<file path="src/rtl/rat_irq_ctrl.sv">
// rat_irq_ctrl - priority interrupt controller for the RAT CPU I/O bus.
//
// Collects up to eight edge-triggered sources, arbitrates by lowest index
// and raises INTERRUPT until firmware acknowledges. Four consecutive port
// IDs from BASE_ID: MASK (rw), PENDING (ro), VECTOR / ACK, STATE / EOI.
//
// Compile-time option: define RAT_IRQ_SYNC_EN to put a 2-flop synchronizer
// on every IRQ bit ahead of edge detection (asynchronous sources, +2 cycles).
//
// state      | meaning
// -----------+-----------------------------------------------------------
// ST_IDLE    | no request outstanding; watching (pending & mask)
// ST_REQ     | vec latched, INTERRUPT asserted, waiting for ACK write
// ST_SERVICE | ISR running, pending[vec] cleared, waiting for EOI write

module rat_irq_ctrl #(
   parameter int          N_SRC   = 8,
   parameter logic [7:0]  BASE_ID = 8'hE0
) (
   input  logic             CLK,
   input  logic             RESET_N,
   input  logic [N_SRC-1:0] IRQ,
   input  logic [7:0]       PORT_ID,
   input  logic [7:0]       OUT_PORT,
   input  logic             IO_STRB,
   output logic             INTERRUPT,
   output logic [7:0]       IRQ_DOUT,
   output logic             IRQ_SEL
);

   typedef enum logic [1:0] {
      ST_IDLE    = 2'd0,
      ST_REQ     = 2'd1,
      ST_SERVICE = 2'd2
   } state_t;

   // Bits above N_SRC never exist, so they are forced to zero on every path.
   localparam logic [8:0] SRC_MASK9 = (9'd1 << N_SRC) - 9'd1;
   localparam logic [7:0] SRC_MASK  = SRC_MASK9[7:0];

   state_t       r_state;
   state_t       w_state_nxt;
   logic [7:0]   r_mask;
   logic [7:0]   r_pending;
   logic [2:0]   r_vec;
   logic [7:0]   r_irq_prev;

   logic [7:0]   w_irq8;
   logic [7:0]   w_irq_smp;
   logic [7:0]   w_rise;
   logic [7:0]   w_req;
   logic [2:0]   w_lowest;
   logic [7:0]   w_ack_clr;
   logic         w_wr;
   logic         w_wr_mask;
   logic         w_ack;
   logic         w_eoi;
   logic         w_load_vec;

   // Zero-extend the source vector to the full 8-bit register width.
   always_comb begin
      w_irq8            = '0;
      w_irq8[N_SRC-1:0] = IRQ;
   end

`ifdef RAT_IRQ_SYNC_EN
   logic [7:0] r_sync1;
   logic [7:0] r_sync2;

   // Two-flop synchronizer per source bit.
   always_ff @(posedge CLK or negedge RESET_N) begin
      if (!RESET_N) begin
         r_sync1 <= '0;
         r_sync2 <= '0;
      end else begin
         r_sync1 <= w_irq8;
         r_sync2 <= r_sync1;
      end
   end

   assign w_irq_smp = r_sync2;
`else
   assign w_irq_smp = w_irq8;
`endif

   // Previous sample for edge detection; cleared in reset so a source held
   // high across reset release is seen as a fresh edge.
   always_ff @(posedge CLK or negedge RESET_N) begin
      if (!RESET_N) r_irq_prev <= '0;
      else          r_irq_prev <= w_irq_smp;
   end

   assign w_rise = w_irq_smp & ~r_irq_prev & SRC_MASK;

   // Bus decode: port window is the 4-aligned block at BASE_ID.
   assign IRQ_SEL   = (PORT_ID[7:2] == BASE_ID[7:2]);
   assign w_wr      = IO_STRB & IRQ_SEL;
   assign w_wr_mask = w_wr & (PORT_ID[1:0] == 2'd0);
   assign w_ack     = w_wr & (PORT_ID[1:0] == 2'd2);
   assign w_eoi     = w_wr & (PORT_ID[1:0] == 2'd3);

   // Lowest enabled pending index wins (bit 0 highest priority).
   always_comb begin
      w_req    = r_pending & r_mask;
      w_lowest = 3'd0;
      for (int i = 7; i >= 0; i--) begin
         if (w_req[i]) w_lowest = 3'(i);
      end
   end

   // Next-state decode; ACK outside REQ and EOI outside SERVICE fall through.
   always_comb begin
      w_state_nxt = r_state;
      w_load_vec  = 1'b0;
      w_ack_clr   = '0;
      case (r_state)
         ST_IDLE: begin
            if (w_req != 8'd0) begin
               w_state_nxt = ST_REQ;
               w_load_vec  = 1'b1;
            end
         end
         ST_REQ: begin
            if (w_ack) begin
               w_state_nxt = ST_SERVICE;
               w_ack_clr   = 8'd1 << r_vec;
            end
         end
         ST_SERVICE: begin
            if (w_eoi) w_state_nxt = ST_IDLE;
         end
         default: w_state_nxt = ST_IDLE;
      endcase
   end

   // State register.
   always_ff @(posedge CLK or negedge RESET_N) begin
      if (!RESET_N) r_state <= ST_IDLE;
      else          r_state <= w_state_nxt;
   end

   // Vector latches only on entry to REQ, so it stays frozen through service.
   always_ff @(posedge CLK or negedge RESET_N) begin
      if (!RESET_N)        r_vec <= 3'd0;
      else if (w_load_vec) r_vec <= w_lowest;
   end

   // Mask register; clearing the active source's bit does not cancel REQ.
   always_ff @(posedge CLK or negedge RESET_N) begin
      if (!RESET_N)       r_mask <= 8'h00;
      else if (w_wr_mask) r_mask <= OUT_PORT & SRC_MASK;
   end

   // Pending latches edges even when masked; a new edge beats the ACK clear.
   always_ff @(posedge CLK or negedge RESET_N) begin
      if (!RESET_N) r_pending <= 8'h00;
      else          r_pending <= (r_pending & ~w_ack_clr) | w_rise;
   end

   assign INTERRUPT = (r_state == ST_REQ);

   // Zero-latency read mux for the CPU IN_PORT.
   always_comb begin
      IRQ_DOUT = 8'h00;
      if (IRQ_SEL) begin
         case (PORT_ID[1:0])
            2'd0:    IRQ_DOUT = r_mask;
            2'd1:    IRQ_DOUT = r_pending;
            2'd2:    IRQ_DOUT = {5'b0, r_vec};
            default: IRQ_DOUT = {6'b0, r_state};
         endcase
      end
   end

endmodule

</file>
<file path="config.mk">
export PLATFORM = asap7
export DESIGN_NAME = rat_irq_ctrl
export DESIGN_NICKNAME = d
export VERILOG_FILES = /design/src/rtl/rat_irq_ctrl.sv
export SDC_FILE = /design/constraint.sdc
export NUM_CORES = 1
export LEC_CHECK = 0
export BUFFER_PORTS_ARGS = -buffer_cell BUFx2_ASAP7_75t_R
export CAP_MARGIN = 20
export CORE_MARGIN = 1
export CORE_UTILIZATION = 55
export CORNER = BC
export DETAILED_ROUTE_END_ITERATION = 12
export PLACE_DENSITY = 0.88
export SYNTH_ARGS = -nofsm -noshare
export SYNTH_HDL_FRONTEND = slang
export SYNTH_SLANG_ARGS = --single-unit
</file>
<file path="constraint.sdc">
# times in ps, capacitances in fF
create_clock -name CLK -period 180 [get_ports CLK]
set_clock_uncertainty 5 [all_clocks]
set_input_delay 9 -clock CLK [delete_from_list [all_inputs] [get_ports CLK]]
set_output_delay 9 -clock CLK [all_outputs]
set_load 2 [all_outputs]
</file>
<file path="asap7_excerpts/config.mk">
# Excerpt of asap7/config.mk
# A value set with ?= is a default, which the design's own settings replace.
export DONT_USE_CELLS          = *x1p*_ASAP7* *xp*_ASAP7*
export DONT_USE_CELLS          += SDF* ICG*
export PLACE_DENSITY ?= 0.60
export MIN_ROUTING_LAYER       ?= M2
export MIN_CLK_ROUTING_LAYER   ?= M4
export MAX_ROUTING_LAYER       ?= M7
</file>
<file path="asap7_excerpts/tech.lef">
# Excerpt of asap7/lef/asap7_tech_1x_201209.lef
LAYER M2
  TYPE ROUTING ;
  DIRECTION HORIZONTAL ;
  WIDTH 0.018 ;
  PITCH 0.045 0.036 ;
END M2
LAYER M3
  TYPE ROUTING ;
  DIRECTION VERTICAL ;
  PITCH 0.036 ;
  WIDTH 0.018 ;
END M3
LAYER M4
  TYPE ROUTING ;
  DIRECTION HORIZONTAL ;
  PITCH 0.048 ;
  WIDTH 0.024 ;
END M4
LAYER M5
  TYPE ROUTING ;
  DIRECTION VERTICAL ;
  PITCH 0.048 ;
  WIDTH 0.024 ;
END M5
LAYER M6
  TYPE ROUTING ;
  DIRECTION HORIZONTAL ;
  PITCH 0.064 ;
  WIDTH 0.032 ;
END M6
LAYER M7
  TYPE ROUTING ;
  DIRECTION VERTICAL ;
  PITCH 0.064 ;
  WIDTH 0.032 ;
  TYPE ROUTING ;
  DIRECTION VERTICAL ;
END M7
# Excerpt of asap7/lef/asap7sc7p5t_28_R_1x_220121a.lef
SITE asap7sc7p5t
  CLASS CORE ;
  SIZE 0.054 BY 0.270 ;
END asap7sc7p5t
</file>
<file path="asap7_excerpts/setRC.tcl">
# Excerpt of asap7/setRC.tcl
# kohm/um and fF/um, for estimates until the routed wires are extracted.
set_layer_rc -layer M2 -resistance 4.62311E-02 -capacitance 1.84542E-01
set_layer_rc -layer M3 -resistance 3.63251E-02 -capacitance 1.53955E-01
set_layer_rc -layer M4 -resistance 2.03083E-02 -capacitance 1.89434E-01
set_layer_rc -layer M5 -resistance 1.93005E-02 -capacitance 1.71593E-01
set_layer_rc -layer M6 -resistance 1.18619E-02 -capacitance 1.76146E-01
set_layer_rc -layer M7 -resistance 1.25311E-02 -capacitance 1.47030E-01
set_wire_rc -signal -resistance 3.23151E-02 -capacitance 1.73323E-01
set_wire_rc -clock -resistance 5.13971E-02 -capacitance 1.44549E-01
</file>
<file path="asap7_excerpts/cells.lib">
/* Parts of the Liberty data used for synthesis and timing (excerpt, values as in the source).
   Cells: for some kinds of gate, the type with the most total area after synthesis of run 1. It
   also covers part of the worst setup path after synthesis of run 1. Delay tables are given for
   some arcs of that path, cut to the rows and columns near its slews and loads. Of an arc's
   conditions, only those that set its delay on the path are kept. All files have the units and
   conditions of the first. Everything else is left out. */
/* asap7/lib/NLDM/asap7sc7p5t_AO_RVT_FF_nldm_211120.lib.gz */
library (asap7sc7p5t_AO_RVT_FF_nldm_211120) {
  delay_model : table_lookup;
  capacitive_load_unit (1,ff);
  leakage_power_unit : "1pW";
  time_unit : "1ps";
  voltage_unit : "1V";
  input_threshold_pct_fall : 50;
  input_threshold_pct_rise : 50;
  nom_temperature : 0;
  nom_voltage : 0.77;
  output_threshold_pct_fall : 50;
  output_threshold_pct_rise : 50;
  slew_lower_threshold_pct_fall : 10;
  slew_lower_threshold_pct_rise : 10;
  slew_upper_threshold_pct_fall : 90;
  slew_upper_threshold_pct_rise : 90;
  operating_conditions (PVT_0P77V_0C) {
    process : 1;
    temperature : 0;
    voltage : 0.77;
  }
  lu_table_template (delay_template_7x7_x1) {
    variable_1 : input_net_transition;
    variable_2 : total_output_net_capacitance;
  }
  cell (AO22x2_ASAP7_75t_R) {
    area : 0.1458;
    pin (Y) {
      direction : output;
      function : "(A1 * A2) + (B1 * B2)";
      timing () {
        related_pin : "B1";
        timing_sense : positive_unate;
        timing_type : combinational;
        when : "(!A1 * A2 * B2)";
        cell_fall (delay_template_7x7_x1) {
          index_1 ("5, 10");
          index_2 ("1.44, 2.88, 5.76");
          values ( \
            "18.8397, 21.364, 25.5227", \
            "20.2553, 22.7792, 26.9496" \
          );
        }
      }
    }
    pin (A1) {
      direction : input;
      capacitance : 0.572704;
      rise_capacitance : 0.572704;
      fall_capacitance : 0.572347;
    }
    pin (A2) {
      direction : input;
      capacitance : 0.622443;
      rise_capacitance : 0.615006;
      fall_capacitance : 0.622443;
    }
    pin (B1) {
      direction : input;
      capacitance : 0.609381;
      rise_capacitance : 0.609381;
      fall_capacitance : 0.601837;
    }
    pin (B2) {
      direction : input;
      capacitance : 0.648766;
      rise_capacitance : 0.648766;
      fall_capacitance : 0.64873;
    }
  }
}
/* asap7/lib/NLDM/asap7sc7p5t_INVBUF_RVT_FF_nldm_220122.lib.gz */
library (asap7sc7p5t_INVBUF_RVT_FF_nldm_211120) {
  lu_table_template (delay_template_7x7_x1) {
    variable_1 : input_net_transition;
    variable_2 : total_output_net_capacitance;
  }
  cell (INVx1_ASAP7_75t_R) {
    area : 0.04374;
    pin (Y) {
      direction : output;
      function : "!A";
      timing () {
        related_pin : "A";
        timing_sense : negative_unate;
        timing_type : combinational;
        cell_fall (delay_template_7x7_x1) {
          index_1 ("10, 20, 40");
          index_2 ("1.44, 2.88, 5.76");
          values ( \
            "7.93671, 11.3697, 17.9746", \
            "10.1602, 14.3589, 21.2492", \
            "13.0167, 18.6943, 27.2499" \
          );
        }
      }
    }
    pin (A) {
      direction : input;
      capacitance : 0.683716;
      rise_capacitance : 0.683678;
      fall_capacitance : 0.683716;
    }
  }
}
/* asap7/lib/NLDM/asap7sc7p5t_OA_RVT_FF_nldm_211120.lib.gz */
library (asap7sc7p5t_OA_RVT_FF_nldm_211120) {
  cell (OA211x2_ASAP7_75t_R) {
    area : 0.11664;
    leakage_power () {
      value : 109.87;
    }
    pin (Y) {
      direction : output;
      function : "(A1 * B * C) + (A2 * B * C)";
    }
    pin (A1) {
      direction : input;
      capacitance : 0.541166;
      rise_capacitance : 0.536639;
      fall_capacitance : 0.541166;
    }
    pin (A2) {
      direction : input;
      capacitance : 0.570419;
      rise_capacitance : 0.570067;
      fall_capacitance : 0.570419;
    }
    pin (B) {
      direction : input;
      capacitance : 0.437017;
      rise_capacitance : 0.437017;
      fall_capacitance : 0.430291;
    }
    pin (C) {
      direction : input;
      capacitance : 0.447261;
      rise_capacitance : 0.447261;
      fall_capacitance : 0.439142;
    }
  }
}
/* asap7/lib/NLDM/asap7sc7p5t_SIMPLE_RVT_FF_nldm_211120.lib.gz */
library (asap7sc7p5t_SIMPLE_RVT_FF_nldm_250407) {
  lu_table_template (delay_template_7x7) {
    variable_1 : input_net_transition;
    variable_2 : total_output_net_capacitance;
  }
  cell (NAND2x1_ASAP7_75t_R) {
    area : 0.08748;
    cell_leakage_power : 73.0228;
    leakage_power () {
      value : 73.0228;
    }
    pin (Y) {
      direction : output;
      function : "(!A) + (!B)";
    }
    pin (A) {
      direction : input;
      capacitance : 1.07898;
      rise_capacitance : 1.07898;
      fall_capacitance : 1.04531;
    }
    pin (B) {
      direction : input;
      capacitance : 1.08055;
      rise_capacitance : 1.07894;
      fall_capacitance : 1.08055;
    }
  }
  cell (OR4x2_ASAP7_75t_R) {
    area : 0.11664;
    pin (Y) {
      direction : output;
      function : "(A) + (B) + (C) + (D)";
      timing () {
        related_pin : "D";
        timing_sense : positive_unate;
        timing_type : combinational;
        cell_fall (delay_template_7x7) {
          index_1 ("10, 20");
          index_2 ("1.44, 2.88");
          values ( \
            "32.4115, 35.6892", \
            "33.878, 37.1541" \
          );
        }
      }
    }
    pin (A) {
      direction : input;
      capacitance : 0.656953;
      rise_capacitance : 0.656953;
      fall_capacitance : 0.655805;
    }
    pin (B) {
      direction : input;
      capacitance : 0.61397;
      rise_capacitance : 0.602273;
      fall_capacitance : 0.61397;
    }
    pin (C) {
      direction : input;
      capacitance : 0.611683;
      rise_capacitance : 0.599487;
      fall_capacitance : 0.611683;
    }
    pin (D) {
      direction : input;
      capacitance : 0.629715;
      rise_capacitance : 0.616013;
      fall_capacitance : 0.629715;
    }
  }
}
/* asap7/lib/NLDM/asap7sc7p5t_SEQ_RVT_FF_nldm_220123.lib */
library (asap7sc7p5t_SEQ_RVT_FF_nldm_220123) {
  lu_table_template (delay_template_7x7) {
    variable_1 : input_net_transition;
    variable_2 : total_output_net_capacitance;
  }
  cell (DFFASRHQNx1_ASAP7_75t_R) {
    area : 0.37908;
    leakage_power () {
      value : 190.671;
    }
    pin (QN) {
      direction : output;
      function : "IQN";
      timing () {
        related_pin : "CLK";
        timing_sense : non_unate;
        timing_type : rising_edge;
        cell_rise (delay_template_7x7) {
          index_1 ("5, 10");
          index_2 ("1.44, 2.88, 5.76");
          values ( \
            "40.4758, 46.3054, 55.9834", \
            "42.001, 47.8334, 57.5094" \
          );
        }
      }
    }
    pin (CLK) {
      direction : input;
      capacitance : 0.503152;
      rise_capacitance : 0.503152;
      fall_capacitance : 0.502958;
    }
    pin (D) {
      direction : input;
      capacitance : 0.623429;
      rise_capacitance : 0.623429;
      fall_capacitance : 0.620511;
    }
    pin (RESETN) {
      direction : input;
      capacitance : 0.802909;
      rise_capacitance : 0.802909;
      fall_capacitance : 0.800303;
    }
    pin (SETN) {
      direction : input;
      capacitance : 1.16446;
      rise_capacitance : 1.16211;
      fall_capacitance : 1.16446;
    }
    ff (IQN,IQNN) {
      clear : "!SETN";
      clocked_on : "CLK";
      next_state : "!D";
      preset : "!RESETN";
    }
  }
}
</file>
# Word-level counts from Yosys, hierarchy flattened
# Index checks and enable logic that the tools add are counted.
dict set report word_totals {
  input_bits 27
  regBits 29
  wordCells 47
  out_inout_bits 10
}
dict set report op_classes {
  n_shift 1
  n_eq_ne 9
  n_reduce_logical 4
  n_bitwise 10
  mux 18
}
# cell count
set op_table {}
lappend op_table {{AND 8 bit} 3}
lappend op_table {{2-to-1 mux 3 bit} 8}
lappend op_table {{2-to-1 mux 8 bit} 3}
lappend op_table {{case mux 8 bit (3 select lines)} 1}
lappend op_table {{inverter 8 bit} 2}
lappend op_table {{OR 8 bit} 1}
lappend op_table {{nonzero test 8 bit} 1}
lappend op_table {{left shift 1 x 3 -> 8 bit, first input constant} 1}
lappend op_table {{equality test 2 bit, second input constant} 3}
lappend op_table {{equality test 6 bit, second input constant} 1}
lappend op_table {{2-to-1 mux 2 bit} 3}
lappend op_table {{case mux 2 bit (3 select lines)} 1}
lappend op_table {{AND 1 bit} 4}
lappend op_table {{equality test 2 x 1 -> 1 bit, second input constant} 2}
lappend op_table {{logical NOT 2 bit} 2}
lappend op_table {{inequality test 2 bit, second input constant} 2}
lappend op_table {{AND reduction 3 bit} 1}
lappend op_table {{2-to-1 mux 1 bit} 2}
lappend op_table {{inequality test 2 x 1 -> 1 bit, second input constant} 1}

# Logic depth before layout (Yosys ltp)
# Gate-level depths: netlist of run 1.
dict set report depth {
  word_depth 9
  ltp_mapped 5
  depth_no_buf 4
}

# Worst setup path after synthesis of run 1
# OpenSTA, ideal clock, no wires.
dict set report synth_path {
  path_kind {reg2reg}
  from {reg r_state[1]}
  to {reg r_pending[2]}
  path_stages_with_launch 5
  path_buffers 0
  setup_time_ps 5.3
  setup_slack_ps 25.0
  required_ps 169.7
  period_less_slack_ps 155.0
  t_arrival_ps 144.7
  path_cell_list {DFFASRHQNx1 INVx1 OR4x1 OR4x2 AO22x2}
}
dict set report synth_via {
  elab_chain_len 5
}
# element line
set synth_lines {}
lappend synth_lines {{start: declaration} 41} ;# state_t r_state;
lappend synth_lines {{start signal: assignment} 139} ;# else r_state <= w_state_nxt;
lappend synth_lines {{equality test 2 x 1 -> 1 bit} 116} ;# case (r_state)
lappend synth_lines {{2-to-1 mux 8 bit} 116}
lappend synth_lines {{inverter 8 bit} 157} ;# else r_pending <= (r_pending & ~w_ack_clr) | w_rise;
lappend synth_lines {{AND 8 bit} 157}
lappend synth_lines {{OR 8 bit} 157}
lappend synth_lines {{end signal: assignment} 157}
lappend synth_lines {{end: declaration} 44} ;# logic [7:0] r_pending;
# No other way between the ends.
# A chain may end at the register's enable or synchronous reset.

# Worst setup path after layout of run 1
dict set report layout_path {
  from {reg r_vec[2]}
  to {out IRQ_DOUT[2]}
}
dict set report layout_via {
  elab_chain_len 2
}
# element line
set layout_lines {}
lappend layout_lines {{start: declaration} 45} ;# logic [2:0] r_vec;
lappend layout_lines {{start signal: assignment} 145} ;# else if (w_load_vec) r_vec <= w_lowest;
lappend layout_lines {{case mux 8 bit (3 select lines)} 166} ;# case (PORT_ID[1:0])
lappend layout_lines {{2-to-1 mux 8 bit} 165} ;# if (IRQ_SEL) begin
lappend layout_lines {{end: declaration} 27} ;# output logic [7:0] IRQ_DOUT,
# No other way between the ends.

# Use of the excerpt's cells after synthesis of run 1
# cell count area_um2
set synth_cell_usage {}
lappend synth_cell_usage {DFFASRHQNx1 29 10.993}
lappend synth_cell_usage {NAND2x1 17 1.487}
lappend synth_cell_usage {OA211x2 11 1.283}
lappend synth_cell_usage {INVx1 24 1.050}
lappend synth_cell_usage {AO22x2 6 0.875}
lappend synth_cell_usage {OR4x2 2 0.233}
lappend synth_cell_usage {{types not in the excerpt (22)} 72 7.450}
lappend synth_cell_usage {{all cells} 161 23.372}

# Cell delays on the worst setup path before layout of run 1
# OpenSTA, ideal clock, no wires.
dict set report synth_launch {
  path_kind {reg2reg}
  launch_clock_arrival_ps 0.0
}
# cell pins edges in_slew_ps fanout output_load_fF arc_delay_ps
set synth_path_arcs {}
lappend synth_path_arcs {DFFASRHQNx1 {CLK -> QN} {rise -> rise} 0.0 4 2.88 44.8}
lappend synth_path_arcs {INVx1 {A -> Y} {rise -> fall} 27.4 6 4.67 20.6}
lappend synth_path_arcs {OR4x1 {A -> Y} {fall -> fall} 27.9 2 1.26 29.5}
lappend synth_path_arcs {OR4x2 {D -> Y} {fall -> fall} 13.2 1 0.60 31.0}
lappend synth_path_arcs {AO22x2 {B1 -> Y} {fall -> fall} 9.9 1 0.62 18.8}
dict set report synth_path_end {
  t_arrival_ps 144.7
  required_ps 169.7
  setup_slack_ps 25.0
}

==> impl_metrics.json, run 1 <==
{
  "status": "finished, violations left",
  "violations": "negative hold slack, negative setup slack",
  "gp_congestion": 0.5222,
  "multiInputGateArea_um2": 10.77,
  "htreeDepth": 2,
  "avgRoutedWirePerCell_um": 1.685,
  "synth_top_area_share_pct": 47.04,
  "clk_pin_slew_ps": 22,
  "syn_to_final_growth_pct": 43.23,
  "setup_tns_ps": -2.211,
  "leakage_nw": 17.82,
  "ys_seq_area_share_pct": 47.04,
  "drc": 0,
  "required_ps": 166,
  "period_minus_slack_ps": 182.2,
  "rsz0062_at_grt": "yes",
  "cts_buffers": 5,
  "worstPathArrival_ps": 168,
  "setup_viol_count_final": 1,
  "synth_cells": 161,
  "min_path_type": "input pin to async pin",
  "clk_latency_ps": 37,
  "fillers": 192,
  "synth_area_um2": 23.37,
  "wl_m4_um": 57,
  "clockBufferDepth": 2,
  "dr_wl_m3_um": 293,
  "period_share_pct": 101.2,
  "critical_path.max_stage_delay_ps": 47,
  "async_flop_share_pct": 100.0,
  "synth.most_common_cell": "DFFASRHQNx1",
  "finalNetCount": 313,
  "crit_path_start_kind": "flip-flop",
  "finalHoldViolCount": 5,
  "drtIter0Drc": 34,
  "crit_path_end_kind": "primary output",
  "synth_common_cells": "29 x DFFASRHQNx1, 24 x INVx1, 17 x NAND2x1",
  "holdWs_ps": -1.029,
  "ioPinCount": 37,
  "grt_max_degree": 30,
  "start_util_pct": 58.08,
  "wl_m2_um": 177,
  "path_max_fanout": 3,
  "critical_path_class": "flip-flop to primary output",
  "slew_violations": 0,
  "vias_per_cell": 6.282,
  "port_buffers": 36,
  "dr_total_vias": 2092,
  "die_w_um": 8.518,
  "ys_ff_latch": 29,
  "ys_top_cells_by_area": "DFFASRHQNx1 47%, NAND2x1 6.4%, OA211x2 5.5%",
  "grt_pass1_vias": 2026,
  "critPathSlowestCell": "DFFASRHQNx1",
  "yosys_warnings": 1,
  "path_buf_inv": 2,
  "cts.sinks": 29,
  "grt-ovfl-total": 0,
  "root_buffer": "BUFx2",
  "grt_use_total_pct": 10.17,
  "cellPowerDensity_mw_per_mm2": 20320,
  "dp_slack_ps": 19.05,
  "coreArea_um2": 40.24,
  "ir_worst_vdd_v": 0.008416,
  "wirelength_um": 561,
  "fp.dieH_um": 8.518,
  "crit_family": "flip-flops",
  "dp_hpwl_um": 392.1,
  "drive_gt1_share_pct": 48.43,
  "timing.fmax_mhz": 5488,
  "tritoncts": "done",
  "max_cap_violations": 0,
  "yosysUniqueCellTypes": 28,
  "setup_ws_ps": -2.211,
  "relSlewSlack_pct": 68.72,
  "worst_slew_pin_slew_ps": 100.1,
  "regArea_um2": 10.99,
  "ant_nets": 0,
  "path_cells": "BUFx3 > NAND2x1 > OA211x2 > OA21x2 > BUFx2",
  "diodes": 0,
  "num_rows": 23,
  "drtPass1Iterations": 4,
  "die-area_um2": 72.56,
  "avgSynthCellArea_um2": 0.1452,
  "grt_pass1_wl_um": 883,
  "ys.flop_type": "DFFASRHQNx1",
  "yosysTopAreaCell": "DFFASRHQNx1"
}
-- per-stage QoR --
step / cells / cell area [µm²] / util [%] / power [mW]
after floorplan: 189 / 24.60 / - / 0.3745
after global placement: 272 / 28.64 / 71.16 / 0.4295
after detailed placement: 272 / 28.64 / 71.16 / 0.4301
after CTS: 329 / 33.15 / 82.39 / 0.6623
after global routing: 333 / 33.48 / 83.19 / 0.6958
final: 333 / 33.48 / 83.19 / 0.6802
-- worst reg2reg max path, delay by kind of cell (launching register included) --
kind            cells  stage delay (ps)
compound gates      1               20
buf+inv             3               35
flops               1               47
simple gates        2               58
-- report_power, final --
part / internal (mW) / leakage, nW / switching [mW]
clock network: 0.119 / 0.718 / 0.0871
logic: 0.121 / 13.7 / 0.119
registers: 0.217 / 3.38 / 0.0172
-- logic make-up after synthesis --
kind of cell | count (synthesis) | synth area share [%]
buffers and inverters | 30 | 6.675
other | 1 | 0.1871
and+or+nand+nor | 53 | 22.02
AOI/OAI and AO/OA | 48 | 24.08
DFF | 29 | 47.04
-- registers in the layout, indices dropped and copies added (netlist names) --
| signal | count |
|---|---|
| r_irq_prev | 8 |
| r_mask | 8 |
| r_pending | 8 |
| r_vec | 3 |
| r_state | 2 |
-- cells in the final DEF (no fill, tap or decap) --
cell / n
OA211x2: 11
OR4x2: 2
BUFx12: 2
AND4x1: 2
AO21x1: 10
OAI22x1: 4
OR2x2: 5
AO22x1: 3
AND2x2: 4
NAND2x1: 17
DFFASRHQNx1: 29
INVx2: 1
AO22x2: 6
OA21x2: 5
OR3x1: 2
NOR2x1: 2
AO32x1: 3
INVx1: 24
OR4x1: 5
OR5x1: 5
OA22x2: 1
AOI22x1: 1
AND5x2: 1
TIEHIx1: 29
AND3x1: 8
OAI21x1: 4
BUFx3: 11
BUFx2: 90
-- cell type report --
cell class,instances,area share [%]
inverters,25,3.310
repair buffers,95,21.17
well taps,46,4.007
flip-flops and latches,29,32.84
tie cells,29,3.789
multi-input cells,101,32.19
clock buffers,8,2.700
-- worst paths after layout --
| path | startpoint | end | slack (ps) | depth (start not counted) |
|---|---|---|---|---|
| max reg2reg | r_vec[2] | r_pending[3] | 12 | 6 |
| min | RESET_N | r_mask[0] | -1 | 3 |
| min reg2reg | r_irq_prev[6] | r_pending[6] | 36 | 1 |
| max in group asynchronous | RESET_N | r_irq_prev[4] | 142 | 3 |
| max | r_vec[2] | IRQ_DOUT[2] | -2 | 5 |
| min in group CLK | IRQ[4] | r_irq_prev[4] | 2 | 4 |
-- layer usage --
layer  GRT usage, %  share of wire, %
M7                0                 0
M3            21.56                52
M4            3.216                10
M2            20.31                32
M5            4.563               5.7
M6                0                 0
-- repair_timing --
action | in CTS | in global routing
endpoints found under the hold margin | 55 | 2
setup buffers | 2 | 2
hold buffers | 47 | 2
resized for setup | 1 | 0
endpoints found under the setup margin | 2 | 2
Note: power is estimated with default switching activity, not from simulation.
==> inputs of run 2 (changes only) <==
Settings changed: CELL_PAD_IN_SITES_DETAIL_PLACEMENT set to 1, CELL_PAD_IN_SITES_GLOBAL_PLACEMENT set to 1, CORE_UTILIZATION 55 to 44.
==> run 2 against run 1 <==
Critical path depth fell by 1. Final cell count grew 1.8%. Critical endpoint is now IRQ_DOUT[4]. Largest cell class unchanged. First-iteration DRC count is 8.8% higher. The flow finishes with violations (negative hold slack).
==> impl_metrics.json, run 2 (synthesized netlist as in run 1, its figures left out) <==
{
  "r2r-start": "r_state[1]",
  "crit_path_end_kind": "primary output",
  "gp_congestion": 0.5282,
  "dr_total_vias": 2169,
  "clockBufferDepth": 2,
  "timing.rr.end": "r_pending[7]",
  "required_ps": 166,
  "p_sw_share_pct": 36.49,
  "vias_per_cell": 6.398,
  "root_buffer": "BUFx2",
  "critPathCapture": "IRQ_DOUT[4]",
  "ioPinCount": 37,
  "cellPowerDensity_mw_per_mm2": 18890,
  "grt-busiest-layer": "M3",
  "critical_path.max_stage_delay_ps": 50,
  "fp.dieH_um": 9.288,
  "clk_latency_ps": 38,
  "cts_repair_resize_count": 0,
  "max_cap_violations": 0,
  "htreeDepth": 2,
  "path_buf_inv": 2,
  "dp_hpwl_um": 437.9,
  "tritoncts": "done",
  "clk_pin_slew_ps": 22,
  "use_m2_pct": 19.91,
  "start_util_pct": 46.01,
  "coreArea_um2": 50.80,
  "clkPwrFrac_pct": 25.8,
  "crit_family": "flip-flops",
  "finalHoldViolCount": 4,
  "critical_path_class": "flip-flop to primary output",
  "p_int_mw": 0.4008,
  "grt_max_degree": 30,
  "drtPass1Iterations": 3,
  "use_m4_pct": 3.422,
  "worstPathArrival_ps": 159,
  "violations": "negative hold slack",
  "drc": 0,
  "crit_path_start_kind": "flip-flop",
  "layout_commonest_cell": "BUFx2",
  "cts.sinks": 29,
  "crit_cells": 4,
  "netSwitchingPower_mw": 0.2303,
  "seq_power_share_pct": 37.8,
  "wirelength_um": 681,
  "setup_viol_count_final": 0,
  "grt_pass1_wl_mm": 1.023,
  "timing.fmax_mhz": 5781,
  "port_buffers": 36,
  "worst_slew_pin_slew_ps": 105.4,
  "die_w_um": 9.288,
  "slew_violations": 0,
  "grt_pass1_vias": 2129,
  "final_util_pct": 65.76,
  "grt-ovfl-total": 0,
  "r2r_setup_slack_ps": 13,
  "avgRoutedWirePerCell_um": 2.009,
  "status": "finished, violations left",
  "diodes": 0,
  "num_rows": 26,
  "path_cells": "BUFx3 > NAND2x1 > OA211x2 > BUFx2",
  "min_path_type": "input pin to async pin",
  "path_max_fanout": 3,
  "rsz0062_at_grt": "no",
  "holdWs_ps": -1.506,
  "leakage_nw": 17.49,
  "pwr-share-comb_pct": 36.4,
  "finalNetCount": 313,
  "period_minus_slack_ps": 173.0,
  "ant_nets": 0,
  "drtIter0Drc": 37,
  "grtUsagem3_pct": 20.12,
  "worst_r2r_path_depth": 4,
  "setup_tns_ps": 0,
  "syn_to_final_growth_pct": 42.92,
  "critPathSlowestCell": "DFFASRHQNx1",
  "die-area_um2": 86.27,
  "period_share_pct": 96.10,
  "cts_buffers": 5,
  "final_cell_mix": "92 x BUFx2, 29 x DFFASRHQNx1, 29 x TIEHIx1",
  "setup.worst_path.start": "r_pending[4]",
  "relSlewSlack_pct": 67.08,
  "grt_use_total_pct": 9.557,
  "ir_worst_vdd_v": 0.003659,
  "reg.largest.list": "r_irq_prev (8), r_mask (8), r_pending (8)",
  "drive_gt1_share_pct": 48.43
}
## run 2: timing repair
item	4_1_cts	5_1_grt
endpoints found under the hold margin	55	0
setup endpoints to repair	1	2
hold buffers	50	0
setup buffers	2	2
## run 2: tightest hold or removal path: stages
cell   delay (ps)
BUFx2          10
BUFx2          12
BUFx2          39
## run 2: stage by stage
stage	power (mW)	instance area (µm²)	instances	hold WS [ps]	setup slack (ps)
final	0.6311	33.40	339	-1.506	7.029
after global routing	0.6470	33.40	339	0.05486	2.509
after CTS	0.6176	33.32	338	1.193	2.858
after detailed placement	0.4271	28.81	278	6.267	18.98
after global placement	0.4254	28.81	278	6.123	20.11
after floorplan	0.3745	24.60	189	-12.90	25.02
## run 2: cell type report
class | instances | area [µm²]
fillers | 428 | 17.39
flip-flops and latches | 29 | 10.99
multi-input cells | 101 | 10.77
repair buffers | 95 | 7.057
well taps | 52 | 1.516
tie cells | 29 | 1.268
inverters | 25 | 1.108
clock buffers | 7 | 0.6124
clock inverters | 1 | 0.07290
## run 2: routing by layer
layer | share of wire, % | wire (µm)
M4 | 8.8 | 60
M3 | 52 | 357
M5 | 3.8 | 26
M2 | 35 | 236
M6 | 0 | 0
M7 | 0 | 0
## run 2: worst min-delay path by stage
stage	from	end	slack, ps	depth (start not counted)
2_1_floorplan	RESET_N	r_irq_prev[0]	-13	0
3_3_place_gp	IRQ[0]	r_irq_prev[0]	6	1
3_5_place_dp	IRQ[0]	r_irq_prev[0]	6	1
4_1_cts	IRQ[2]	r_irq_prev[2]	1	4
5_1_grt	RESET_N	r_pending[0]	0.05	3
6_report	RESET_N	r_pending[0]	-2	3
## run 2: power groups by stage
stage / Clock, mW / Sequential (mW) / Combinational [mW]
after floorplan: 0 / 0.250 / 0.124
after global placement: 0 / 0.250 / 0.175
after detailed placement: 0 / 0.251 / 0.176
after CTS: 0.163 / 0.239 / 0.215
after global routing: 0.169 / 0.240 / 0.238
final: 0.163 / 0.239 / 0.229
==> inputs of run 3 (changes only) <==
Settings changed: ABC_AREA set to 1.
==> run 3 against run 2 <==
The flow still finishes with violations (negative hold slack). Sequential share of layout area fell by 1.9 points. Combinational power fell by 27%. Fmax fell by 0.44%. Final cell count rose by 5.9%. Wire length fell by 1.3%. Total power fell by 2.3%. Non-clock buffer count fell by 6. Flip-flop and latch count did not move. First-iteration DRC count fell by 22%. Register-to-register slack barely moved. Die area rose by 7.1%. Count of clock-buffer cells in the layout rose by 1.
==> impl_metrics.json, run 3 <==
{
  "multiInputGateArea_um2": 12.66,
  "synth.most_common_cell": "NAND2x1",
  "leakage_nw": 19.89,
  "clkPwrFrac_pct": 34.5,
  "fp.dieH_um": 9.612,
  "avgRoutedWirePerCell_um": 1.872,
  "seq_power_share_pct": 38.2,
  "async_flop_share_pct": 100.0,
  "pwr-share-comb_pct": 27.3,
  "ant_nets": 0,
  "dp_hpwl_um": 411.6,
  "min_path_type": "input pin to async pin",
  "clk_pin_slew_ps": 21,
  "p_total_mw": 0.6166,
  "crit_path_end_kind": "primary output",
  "die-area_um2": 92.39,
  "p_sw_share_pct": 32.30,
  "required_ps": 166,
  "clk_latency_ps": 37,
  "gp_congestion": 0.5153,
  "tritoncts": "done",
  "final_cell_mix": "87 x BUFx2, 31 x NAND2x1, 29 x DFFASRHQNx1, 29 x TIEHIx1, 25 x INVx1",
  "period_share_pct": 96.52,
  "p_int_mw": 0.4174,
  "num_rows": 27,
  "wl_m4_um": 65,
  "start_util_pct": 46.27,
  "crit_path_start_kind": "flip-flop",
  "diodes": 0,
  "yosysTopAreaCell": "DFFASRHQNx1",
  "drive_gt1_share_pct": 43.28,
  "finalHoldViolCount": 1,
  "worstPathArrival_ps": 160,
  "holdWs_ps": -0.2732,
  "timing.rr.end": "r_vec[0]",
  "ys_top_cells_by_area": "DFFASRHQNx1 43%, NAND2x1 11%, INVx1 4.5%",
  "setup_viol_count_final": 0,
  "violations": "negative hold slack",
  "r2r-start": "r_mask[3]",
  "slew_violations": 0,
  "htreeDepth": 2,
  "regArea_um2": 10.99,
  "timing.fmax_mhz": 5756,
  "synth_top_area_share_pct": 43.11,
  "synth_cells": 183,
  "syn_to_final_growth_pct": 39.11,
  "worst_slew_pin_slew_ps": 102.3,
  "cts_buffers": 5,
  "wirelength_um": 672,
  "dr_wl_m3_um": 369,
  "setup.worst_path.start": "r_state[1]",
  "avgSynthCellArea_um2": 0.1393,
  "wl_m2_um": 218,
  "die_w_um": 9.612,
  "yosysUniqueCellTypes": 24,
  "layout_commonest_cell": "BUFx2",
  "grt_use_total_pct": 9.517,
  "cellPowerDensity_mw_per_mm2": 17380,
  "drtPass1Iterations": 2,
  "reg.largest.list": "r_irq_prev (8), r_mask (8), r_pending (8)",
  "clockBufferDepth": 2,
  "ys_ff_latch": 29,
  "fillers": 456,
  "synth_common_cells": "31 x NAND2x1, 29 x DFFASRHQNx1, 26 x INVx1",
  "ir_worst_vdd_v": 0.003426,
  "ys.flop_type": "DFFASRHQNx1",
  "drtIter0Drc": 29,
  "root_buffer": "BUFx2",
  "place_inst": 301,
  "cts.sinks": 29,
  "netSwitchingPower_mw": 0.1992,
  "synth_area_um2": 25.50,
  "coreArea_um2": 55.11,
  "grt-ovfl-total": 0,
  "yosys_warnings": 1,
  "relSlewSlack_pct": 68.04,
  "grt_pass1_wl_mm": 1.048,
  "r2r_setup_slack_ps": 12,
  "grt_max_degree": 30,
  "drc": 0,
  "finalNetCount": 331,
  "critical_path_class": "flip-flop to primary output",
  "ioPinCount": 37,
  "path_max_fanout": 2,
  "final_cells": 359,
  "port_buffers": 36,
  "ys_seq_area_share_pct": 43.11,
  "worst_r2r_path_depth": 7,
  "vias_per_cell": 5.816,
  "max_cap_violations": 0,
  "period_minus_slack_ps": 173.7,
  "grt_pass1_vias": 2097,
  "dr_total_vias": 2088,
  "status": "finished, violations left"
}
-- run 3: per-stage QoR --
step	hold slack, ps	utilization, %	TNS (ps)	worst slack (ps)	area (µm²)
global route	0.06228	64.37	-0.8036	-0.8036	35.47
finish	-0.2732	64.37	0	6.262	35.47
detailed placement	6.603	55.90	0	20.97	30.81
floorplan	-12.90	-	0	28.48	26.73
global placement	6.544	55.90	0	22.52	30.81
CTS	0.05347	63.60	0	0.8909	35.05
-- run 3: power groups by stage --
stage | clock network [mW] | logic (mW) | registers [mW]
detailed placement | 0 | 0.141 | 0.242
CTS | 0.210 | 0.162 | 0.235
floorplan | 0 | 0.108 | 0.239
finish | 0.213 | 0.168 | 0.236
global placement | 0 | 0.139 | 0.241
global route | 0.220 | 0.175 | 0.237
-- run 3: cell families after synthesis --
group / share of synthesized area [%]
compound gates: 19.44
buf+inv: 7.090
flops: 43.11
other cells: 0.1715
simple gates: 30.19
-- run 3: layout make-up --
| cell class | count | share of cell area [%] |
|---|---|---|
| Multi-Input combinational cell | 119 | 35.68 |
| Sequential cell | 29 | 30.99 |
| Timing Repair Buffer | 89 | 18.58 |
| Tap cell | 54 | 4.439 |
| Inverter | 31 | 4.069 |
| Tie cell | 29 | 3.576 |
| Clock buffer | 8 | 2.672 |
-- run 3: worst max-delay path, cell delays in order (launching register included) --
cell         delay, ps
DFFASRHQNx1         45
INVx1               12
AND3x1              23
AO21x1              13
OA21x2              16
BUFx3               13
-- run 3: per-layer routing --
layer / vias to the layer above / track usage [%] / share of wire [%]
M7: - / 0 / 0
M6: 0 / 0 / 0
M5: 0 / 2.716 / 2.7
M4: 21 / 2.372 / 9.7
M3: 133 / 21.87 / 55
M2: 1139 / 18.81 / 32
M1: 795 / - / -
-- run 3: worst max path at each step --
stage | endpoint | slack, ps | depth (start not counted)
finish | IRQ_DOUT[1] | 6 | 5
global route | IRQ_DOUT[1] | -0.8 | 5
CTS | IRQ_DOUT[1] | 0.9 | 5
detailed placement | r_vec[0] | 21 | 6
global placement | r_vec[1] | 23 | 6
floorplan | r_vec[1] | 28 | 6
-- run 3: timing repair --
action,in CTS,in global routing
endpoints found under the hold margin,54,3
pin swaps,0,2
resized for setup,0,2
setup buffers,1,2
setup endpoints to repair,1,2
hold buffers,44,3
